$ cat src/rtl/vco_cnt_pkg.sv
// -----------------------------------------------------------------------------
// vco_cnt_pkg
//   Shared types and constants for the VCO frequency counter.
//   - state_t          : measurement FSM state (2-bit encoding)
//   - *_DEF            : default widths / timing constants
//   - settle_cnt_w()   : width of the settle-phase cycle counter
// -----------------------------------------------------------------------------
`timescale 1ns/1ps
package vco_cnt_pkg;

    typedef enum logic [1:0] {
        IDLE   = 2'd0,
        SETTLE = 2'd1,
        GATE   = 2'd2,
        DONE   = 2'd3
    } state_t;

    localparam int unsigned CNT_W_DEF         = 16;
    localparam int unsigned GATE_W_DEF        = 16;
    localparam int unsigned SETTLE_CYCLES_DEF = 64;
    localparam int unsigned SYNC_STAGES_DEF   = 2;

    // Counter holds 0..n-1, so clog2(n) bits suffice; never narrower than 1.
    function automatic int unsigned settle_cnt_w(input int unsigned n);
        return (n < 2) ? 1 : $clog2(n);
    endfunction

endpackage

$ cat src/rtl/vco_edge_sync.sv
// -----------------------------------------------------------------------------
// vco_edge_sync
//   Brings the asynchronous oscillator output into the clk domain through a
//   SYNC_STAGES flop chain, then produces a one-cycle pulse per rising edge.
//   Kept as its own module so the first stage can be tagged for CDC.
// Ports:
//   clk        in  system clock
//   rst        in  asynchronous active-high reset
//   osc_i      in  raw oscillator output (asynchronous)
//   edge_pulse out one-cycle pulse per synchronized rising edge
// -----------------------------------------------------------------------------
`timescale 1ns/1ps
module vco_edge_sync
    import vco_cnt_pkg::*;
#(
    parameter int unsigned SYNC_STAGES = SYNC_STAGES_DEF
) (
    input  logic clk,
    input  logic rst,
    input  logic osc_i,
    output logic edge_pulse
);

    logic [SYNC_STAGES-1:0] r_sync;
    logic                   r_dly;
    logic                   w_synced;

    assign w_synced = r_sync[SYNC_STAGES-1];

    always_ff @(posedge clk or posedge rst) begin
        if (rst) begin
            r_sync <= '0;
            r_dly  <= 1'b0;
        end else begin
            r_sync <= {r_sync[SYNC_STAGES-2:0], osc_i};
            r_dly  <= w_synced;
        end
    end

    assign edge_pulse = w_synced & ~r_dly;

endmodule

$ cat src/rtl/vco_freq_counter.sv
// -----------------------------------------------------------------------------
// vco_freq_counter
//   Reads an on-chip VCO: releases the oscillator from reset, lets it settle
//   for SETTLE_CYCLES clocks, counts synchronized rising edges over a gate of
//   gate_len_i clocks (0 treated as 1) and offers the saturating count with a
//   valid/ready handshake.
//   Optional feature macro: VCO_CNT_CONT_EN (continuous re-measurement after
//   each handshake until start_i is seen while a result is pending).
// Ports:
//   clk, rst          clock, asynchronous active-high reset
//   start_i           request a measurement (honoured in IDLE only)
//   gate_len_i        gate length in clk cycles, latched on start
//   osc_i             raw oscillator output (asynchronous)
//   osc_rst_o         high holds the oscillator stopped
//   busy_o            measurement in progress (SETTLE/GATE)
//   result_o, ovf_o   last count and its saturation flag
//   result_valid_o    result_o/ovf_o valid
//   result_ready_i    consumer accepts the result
// -----------------------------------------------------------------------------
`timescale 1ns/1ps
module vco_freq_counter
    import vco_cnt_pkg::*;
#(
    parameter int unsigned CNT_W         = CNT_W_DEF,
    parameter int unsigned GATE_W        = GATE_W_DEF,
    parameter int unsigned SETTLE_CYCLES = SETTLE_CYCLES_DEF,
    parameter int unsigned SYNC_STAGES   = SYNC_STAGES_DEF
) (
    input  logic              clk,
    input  logic              rst,
    input  logic              start_i,
    input  logic [GATE_W-1:0] gate_len_i,
    input  logic              osc_i,
    output logic              osc_rst_o,
    output logic              busy_o,
    output logic [CNT_W-1:0]  result_o,
    output logic              ovf_o,
    output logic              result_valid_o,
    input  logic              result_ready_i
);

    localparam int unsigned      SET_W       = settle_cnt_w(SETTLE_CYCLES);
    localparam logic [SET_W-1:0] SETTLE_LAST = SET_W'(SETTLE_CYCLES - 1);

    state_t             r_state;
    state_t             w_state_next;
    logic [SET_W-1:0]   r_settle_cnt;
    logic [GATE_W-1:0]  r_gate_len;
    logic [GATE_W-1:0]  r_gate_cnt;
    logic [CNT_W-1:0]   r_cnt;
    logic               r_ovf_run;
    logic [CNT_W-1:0]   r_result;
    logic               r_ovf;

    logic               w_edge_pulse;
    logic               w_settle_last;
    logic               w_gate_last;
    logic [CNT_W-1:0]   w_cnt_next;
    logic               w_ovf_next;

`ifdef VCO_CNT_CONT_EN
    logic               r_cont_stop;
`endif

    vco_edge_sync #(
        .SYNC_STAGES (SYNC_STAGES)
    ) u_edge_sync (
        .clk        (clk),
        .rst        (rst),
        .osc_i      (osc_i),
        .edge_pulse (w_edge_pulse)
    );

    assign w_settle_last = (r_settle_cnt == SETTLE_LAST);
    assign w_gate_last   = (r_gate_cnt == (r_gate_len - GATE_W'(1)));

    // Saturating edge counter: an edge arriving at all-ones flags overflow.
    always_comb begin
        w_cnt_next = r_cnt;
        w_ovf_next = r_ovf_run;
        if (w_edge_pulse) begin
            if (&r_cnt) begin
                w_ovf_next = 1'b1;
            end else begin
                w_cnt_next = r_cnt + CNT_W'(1);
            end
        end
    end

    always_ff @(posedge clk or posedge rst) begin
        if (rst) begin
            r_state <= IDLE;
        end else begin
            r_state <= w_state_next;
        end
    end

    always_comb begin
        w_state_next   = r_state;
        osc_rst_o      = 1'b1;
        busy_o         = 1'b0;
        result_valid_o = 1'b0;
        case (r_state)
            IDLE: begin
                if (start_i) begin
                    w_state_next = SETTLE;
                end
            end
            SETTLE: begin
                osc_rst_o = 1'b0;
                busy_o    = 1'b1;
                if (w_settle_last) begin
                    w_state_next = GATE;
                end
            end
            GATE: begin
                osc_rst_o = 1'b0;
                busy_o    = 1'b1;
                if (w_gate_last) begin
                    w_state_next = DONE;
                end
            end
            DONE: begin
                result_valid_o = 1'b1;
                if (result_ready_i) begin
`ifdef VCO_CNT_CONT_EN
                    w_state_next = (r_cont_stop | start_i) ? IDLE : SETTLE;
`else
                    w_state_next = IDLE;
`endif
                end
            end
            default: w_state_next = IDLE;
        endcase
    end

    // Counters are cleared whenever the FSM is in IDLE or DONE, so every
    // entry into SETTLE (from start or continuous restart) begins from zero.
    always_ff @(posedge clk or posedge rst) begin
        if (rst) begin
            r_settle_cnt <= '0;
            r_gate_len   <= '0;
            r_gate_cnt   <= '0;
            r_cnt        <= '0;
            r_ovf_run    <= 1'b0;
            r_result     <= '0;
            r_ovf        <= 1'b0;
        end else begin
            case (r_state)
                IDLE: begin
                    r_settle_cnt <= '0;
                    r_cnt        <= '0;
                    r_ovf_run    <= 1'b0;
                    if (start_i) begin
                        r_gate_len <= (gate_len_i == '0) ? GATE_W'(1) : gate_len_i;
                    end
                end
                SETTLE: begin
                    r_settle_cnt <= r_settle_cnt + SET_W'(1);
                    r_gate_cnt   <= '0;
                end
                GATE: begin
                    r_gate_cnt <= r_gate_cnt + GATE_W'(1);
                    r_cnt      <= w_cnt_next;
                    r_ovf_run  <= w_ovf_next;
                    // Result includes an edge on the final gate cycle.
                    if (w_gate_last) begin
                        r_result <= w_cnt_next;
                        r_ovf    <= w_ovf_next;
                    end
                end
                DONE: begin
                    r_settle_cnt <= '0;
                    r_cnt        <= '0;
                    r_ovf_run    <= 1'b0;
                end
                default: ;
            endcase
        end
    end

`ifdef VCO_CNT_CONT_EN
    // Remembers a stop request seen at any point while the result is pending.
    always_ff @(posedge clk or posedge rst) begin
        if (rst) begin
            r_cont_stop <= 1'b0;
        end else if (r_state == DONE) begin
            if (result_ready_i) begin
                r_cont_stop <= 1'b0;
            end else if (start_i) begin
                r_cont_stop <= 1'b1;
            end
        end else begin
            r_cont_stop <= 1'b0;
        end
    end
`endif

    assign result_o = r_result;
    assign ovf_o    = r_ovf;

endmodule

$ cat config.mk
export PLATFORM = asap7
export DESIGN_NAME = vco_freq_counter
export DESIGN_NICKNAME = d
export VERILOG_FILES = /design/src/rtl/vco_cnt_pkg.sv /design/src/rtl/vco_edge_sync.sv /design/src/rtl/vco_freq_counter.sv
export SDC_FILE = /design/constraint.sdc
export NUM_CORES = 1
export LEC_CHECK = 0
export ABC_CLOCK_PERIOD_IN_PS = 470
export BUFFER_PORTS_ARGS = -buffer_cell BUFx2_ASAP7_75t_R
export CORE_UTILIZATION = 60
export CORNER = TC
export CTS_BUF_LIST = BUFx4_ASAP7_75t_R BUFx8_ASAP7_75t_R BUFx16f_ASAP7_75t_R
export CTS_CLUSTER_SIZE = 30
export DETAILED_ROUTE_END_ITERATION = 10
export PLACE_DENSITY = 0.86
export SKIP_LAST_GASP = 1
export SLEW_MARGIN = 15
export SYNTH_ARGS = -nofsm -noshare
export SYNTH_HDL_FRONTEND = slang
export SYNTH_SLANG_ARGS = --single-unit
export TNS_END_PERCENT = 20
$ cat constraint.sdc
# times in ps, capacitances in fF
create_clock -name clk -period 470 [get_ports clk]
set_clock_uncertainty 20 [all_clocks]
set_input_delay 0 -clock clk [delete_from_list [all_inputs] [get_ports clk]]
set_output_delay 0 -clock clk [all_outputs]
set_load 2 [all_outputs]
-- Yosys cells after proc, flatten, opt, wreduce, memory -nomap -nowiden
Cells that the tools add are included.
- input port bits: 21
- register bits: 77
- logic and storage cells: 53
- $add $sub $neg: 4
- equality and inequality tests: 9
- bitwise logic cells: 2
- reduce and logical (&&, ||, !) cells: 11
- mux-type cells: 17
- operators by type and width (operator ; number):
    $pmux W16 S2 ; 2
    $mux W16 ; 3
    $add A16 B1 Y16 const B ; 2
    $eq A16 B16 Y1 ; 1
    $logic_not A16 Y1 ; 1
    $reduce_and A16 Y1 ; 1
    $sub A16 B1 Y16 const B ; 1
    $pmux W6 S2 ; 1
    $mux W2 ; 4
    $ne A2 B2 Y1 const B ; 4
    $pmux W2 S4 ; 1
    $add A6 B1 Y6 const B ; 1
    $eq A6 B6 Y1 const B ; 1
    $reduce_bool A2 Y1 ; 3
    $mux W1 ; 5
    $eq A2 B2 Y1 const B ; 2
    $reduce_and A2 Y1 ; 2
    $reduce_and A4 Y1 ; 1
    $reduce_or A2 Y1 ; 2
    $eq A2 B1 Y1 const B ; 1
    $logic_not A2 Y1 ; 1
    $pmux W1 S2 ; 1
    $and A1 B1 Y1 ; 1
    $not A1 Y1 ; 1

-- Depth between registers and ports, before layout
- depth in word-level cells: 4
- gate-level depth with buffers: 10
- gate-level depth less buffers: 7

-- Cells and area by module
A second synthesis with hierarchy kept.
- cells, all modules: 453
- area total of the unflattened synthesis: 65.216 µm²
- by module, submodules not included (module ; sequential area each (µm²) ; times used ; area each (µm²) ; cells an instance):
    vco_freq_counter ; 28.052 ; 1 ; 63.715 ; 445
    vco_edge_sync ; 1.137 ; 1 ; 1.502 ; 8

-- Least setup slack after synthesis
No wires, ideal clock.
- kind: reg-to-reg
- start point: register r_gate_cnt[0]
- end point: register r_gate_cnt[15]
- data arrival time: 362.0 ps
- slack: 79.6 ps
- cell stages (with the launch flop): 8
- buffers on the path: 0
- cell sequence: DFFASRHQNx1 -> OR3x1 -> OR4x1 -> OR4x1 -> OR3x1 -> OR3x1 -> OA211x2 -> AO21x2
- cells in the longest elaborated chain, start to end: 2
- ends and longest elaborated chain (item ; line ; source):
    start: declaration ; vco_freq_counter.sv:49 ; logic [GATE_W-1:0] r_gate_cnt;
    start signal: assignment ; vco_freq_counter.sv:163 ; r_gate_cnt <= r_gate_cnt + GATE_W'(1);
    $add A16 B1 Y16 ; vco_freq_counter.sv:163 ;
    $pmux W16 S2 ; vco_freq_counter.sv:149 ; case (r_state)
Every way passes these cells.
A chain may end at the register's enable or synchronous reset.

-- Final worst setup path
- start point: register r_gate_len[2]
- end point: register r_result[9] (netlist: result_o[9])
- cells in the longest elaborated chain, start to end: 3
- ends and longest elaborated chain (item ; line ; source):
    start: declaration ; vco_freq_counter.sv:48 ; logic [GATE_W-1:0] r_gate_len;
    start signal: assignment ; vco_freq_counter.sv:155 ; r_gate_len <= (gate_len_i == '0) ? GATE_W'(1) : gate_len_i;
    $sub A16 B1 Y16 ; vco_freq_counter.sv:75 ; assign w_gate_last = (r_gate_cnt == (r_gate_len - GATE_W'(1)));
    $eq A16 B16 Y1 ; vco_freq_counter.sv:75 ;
    $reduce_and A2 Y1 (no source line) ; - ;
    end signal: assignment ; vco_freq_counter.sv:168 ; r_result <= w_cnt_next;
    end: declaration ; vco_freq_counter.sv:52 ; logic [CNT_W-1:0] r_result;
Every way passes these cells.

==> flow_summary.yaml <==
outcome:
  violations: "negative hold slack"
  status: "finished with violations"
route:
  m2_length_um: 435
  drc_errors: 0
  via_per_inst: 6.92
  drt_wl_total_mm: 1.35
  wire_per_inst_um: 1.87
  highest_layer: "M5"
  wl_m3_um: 718
  postRouteAntennaNets: 0
  drt_iter0_drc: 193
  dr.pass1.iters: 4
  detailroute.wirelength.m4_um: 156
  via_count: 5005
critical_path:
  path_max_fanout: 15
  r2r_end: "result_o[9]"
  worstSetupStartpointType: "register"
  cp_slowest_cell: "DFFASRHQNx1"
  r2r_start: "r_gate_len[2]"
  critPathKind: "register to register"
  reg2reg_slack_ps: 18
  arrival_ps: 478
  worstPathCellList: "AND5x2 > AND2x2 > OA211x2 > OA221x2 > AND4x1 > NAND2x1 > OA21x2"
  r2r_cells: 7
  critPathMaxStageDelay_ps: 85
  required_ps: 496
  crit_path_end_kind: "register"
power_and_ir_drop:
  powerDensity_nw_per_um2: 6700
  p_leak_nw: 61.6
  vdd_drop_max_v: 0.00255
grt:
  grt_start_max_net_pins: 56
  grt_use_total_pct: 11.1
  grt_pass1_wl_mm: 2.21
  grt_overflow: 0
  grt_pass1_vias: 4596
final_layout:
  diodes: 0
  fin_nets: 663
  drive_gt1_share_pct: 35.4
  finish.utilization_pct: 74.9
  synthToLayoutAreaGrowth_pct: 22.5
  final_area_um2: 79.6
  fill_cells: 484
  fin_cells: 723
clocking:
  clkTransAtPathRegs_ps: 25
  cts_setup_buffers: 0
  cts_tree: "built"
  cts.sinks: 77
  numCtsBuffers: 9
  cts_max_level: 3
  cts_root_buffer: "BUFx4"
  worstSkewPairLatency_ps: 64
  cts_max_path_buffers: 2
sta:
  tightest_slew_ps: 251
  period_share_pct: 96.1
  fmax_mhz: 2210
  setup_viol: 0
  hold_violations: 3
  fin_hold_ws_ps: -0.336
  drv_slew: 0
  post-route-min-period_ps: 452
  slew_headroom_pct: 21.7
  grt_setup_unrepaired: "no"
  finalSetupTns_ps: 0
placement:
  dp.cells: 627
  gp_congestion: 0.549
  place_area_um2: 72.2
  hpwl_um: 844
  port_buffers: 40
floorplanning:
  fp-row-count: 38
  initial_utilization_pct: 61.1
  die_h_um: 12.4
  die_area_um2: 154
  fp.dieW_um: 12.4
  core-area_um2: 106
  ios: 41
logic_synthesis:
  ys_types: 37
  synth_top_cell_area_share_pct: 44.9
  synth.area.top_cells: "DFFASRHQNx1, OA21x2, AO21x1"
  synth-seq-cells: 77
  postSynthCellCount: 452
  syn_area_um2: 65.0
  yosysSeqAreaShare_pct: 44.9
  ys_warn_count: 1
  synth.avg_cell_area_um2: 0.144
  synth-async-reset-ratio_pct: 100
  synthFlopType: "DFFASRHQNx1"
  synth_area_leader_cell: "DFFASRHQNx1"
flow_run:
  maxCapViolCount: 0
min_path:
  hold_path.class: "input port to asynchronous set/reset pin"
[power breakdown]
group          switching (mW)  internal [mW]  leakage (nW)  total [mW]
Clock                  0.0709         0.0503          1.92       0.121
Combinational          0.0822          0.105          47.3       0.188
Sequential             0.0449          0.180          12.3       0.225
Total                   0.198          0.336          61.6       0.534
[cells by family (layout without fill, tap and decap cells)]
kind of cell | count (synthesis) | in the layout | synth area share [%]
AOI/OAI and AO/OA | 131 | 131 | 22.1
xor gates and xnor gates | 26 | 26 | 6.43
buffers and inverters | 90 | 209 | 7.78
DFF | 77 | 77 | 44.9
other | 1 | 77 | 0.0673
and+or+nand+nor | 127 | 127 | 18.8
[final cells by class]
| type | count | area, um2 | share of cell area [%] |
|---|---|---|---|
| sequential | 77 | 29.2 | 36.7 |
| inverter | 62 | 2.74 | 3.44 |
| tap | 76 | 2.22 | 2.78 |
| tie | 77 | 3.37 | 4.23 |
| multi-input combinational | 284 | 30.7 | 38.6 |
| clock inverter | 5 | 0.423 | 0.531 |
| clock buffer | 11 | 1.20 | 1.50 |
| timing repair buffer | 131 | 9.77 | 12.3 |
[cells in the final DEF, fill, tap and decap left out, types with 16 or more instances in the layout]
cell         synthesis  layout
NAND2x1             28      28
OR3x1               19      19
TIEHIx1              1      77
BUFx2               24     120
AOI21x1             20      20
XNOR2x2             16      16
AND3x1              24      24
AO21x1              35      35
INVx1               61      60
DFFASRHQNx1         77      77
OA21x2              31      31
[cell usage after synthesis (all sizes together) (3+ instances only)]
cell type and instances:
AND2 8, AND3 24, AND4 8, AO21 36, AO22 4, AO32 3
AOI21 20, BUF 28, DFFASRHQN 77, INV 62, NAND2 28, NOR2 10
OA21 31, OA211 9, OAI21 15, OAI22 10, OR2 4, OR3 19
OR4 13, OR5 7, XNOR2 17, XOR2 9
[worst max-delay path: cells and delay by family, from the launching register on]
kind            cells  cell delay, ps
flops               1              85
simple gates        4             215
compound gates      3             110
[registers in the layout (all words and copies together) (netlist names)]
signal / flops
r_cnt: 16
r_gate_cnt: 16
r_gate_len: 16
result_o: 16
r_settle_cnt: 6
r_state: 2
u_edge_sync.r_sync: 2
ovf_o: 1
r_ovf_run: 1
u_edge_sync.r_dly: 1
[per-stage QoR]
| stage | power [mW] | hold WS, ps | worst slack, ps |
|---|---|---|---|
| 2_1_floorplan | 0.366 | -30.4 | 79.6 |
| 3_3_place_gp | 0.379 | -14.5 | 39.8 |
| 3_5_place_dp | 0.383 | -14.5 | 30.7 |
| 4_1_cts | 0.526 | 3.25 | 26.1 |
| 5_1_grt | 0.548 | 5.22 | 10.2 |
| 6_report | 0.534 | -0.336 | 18.3 |
[layer usage]
metal  GRT usage (%)  up-vias
M6                 0        0
M2              25.3     2714
M5              3.40        0
M1                 -     1849
M4              2.24       49
M3              23.5      393
M7                 0        -
[how the worst max path moves through the flow]
stage / start / to / slack, ps / cells after the start
2_1_floorplan: r_gate_cnt[0] / r_gate_cnt[15] / 80 / 7
3_3_place_gp: r_gate_len[2] / result_o[11] / 40 / 7
3_5_place_dp: r_gate_len[2] / result_o[15] / 31 / 7
4_1_cts: r_gate_len[2] / result_o[9] / 26 / 7
5_1_grt: r_gate_len[2] / result_o[9] / 10 / 7
6_report: r_gate_len[2] / result_o[9] / 18 / 7
[repair_timing]
action / CTS / global route
gates resized for setup: 0 / 0
hold endpoints to repair: 73 / 0
setup endpoints to repair: 0 / 0
hold buffers: 80 / 0
Note: power is estimated with default switching activity, not from simulation.
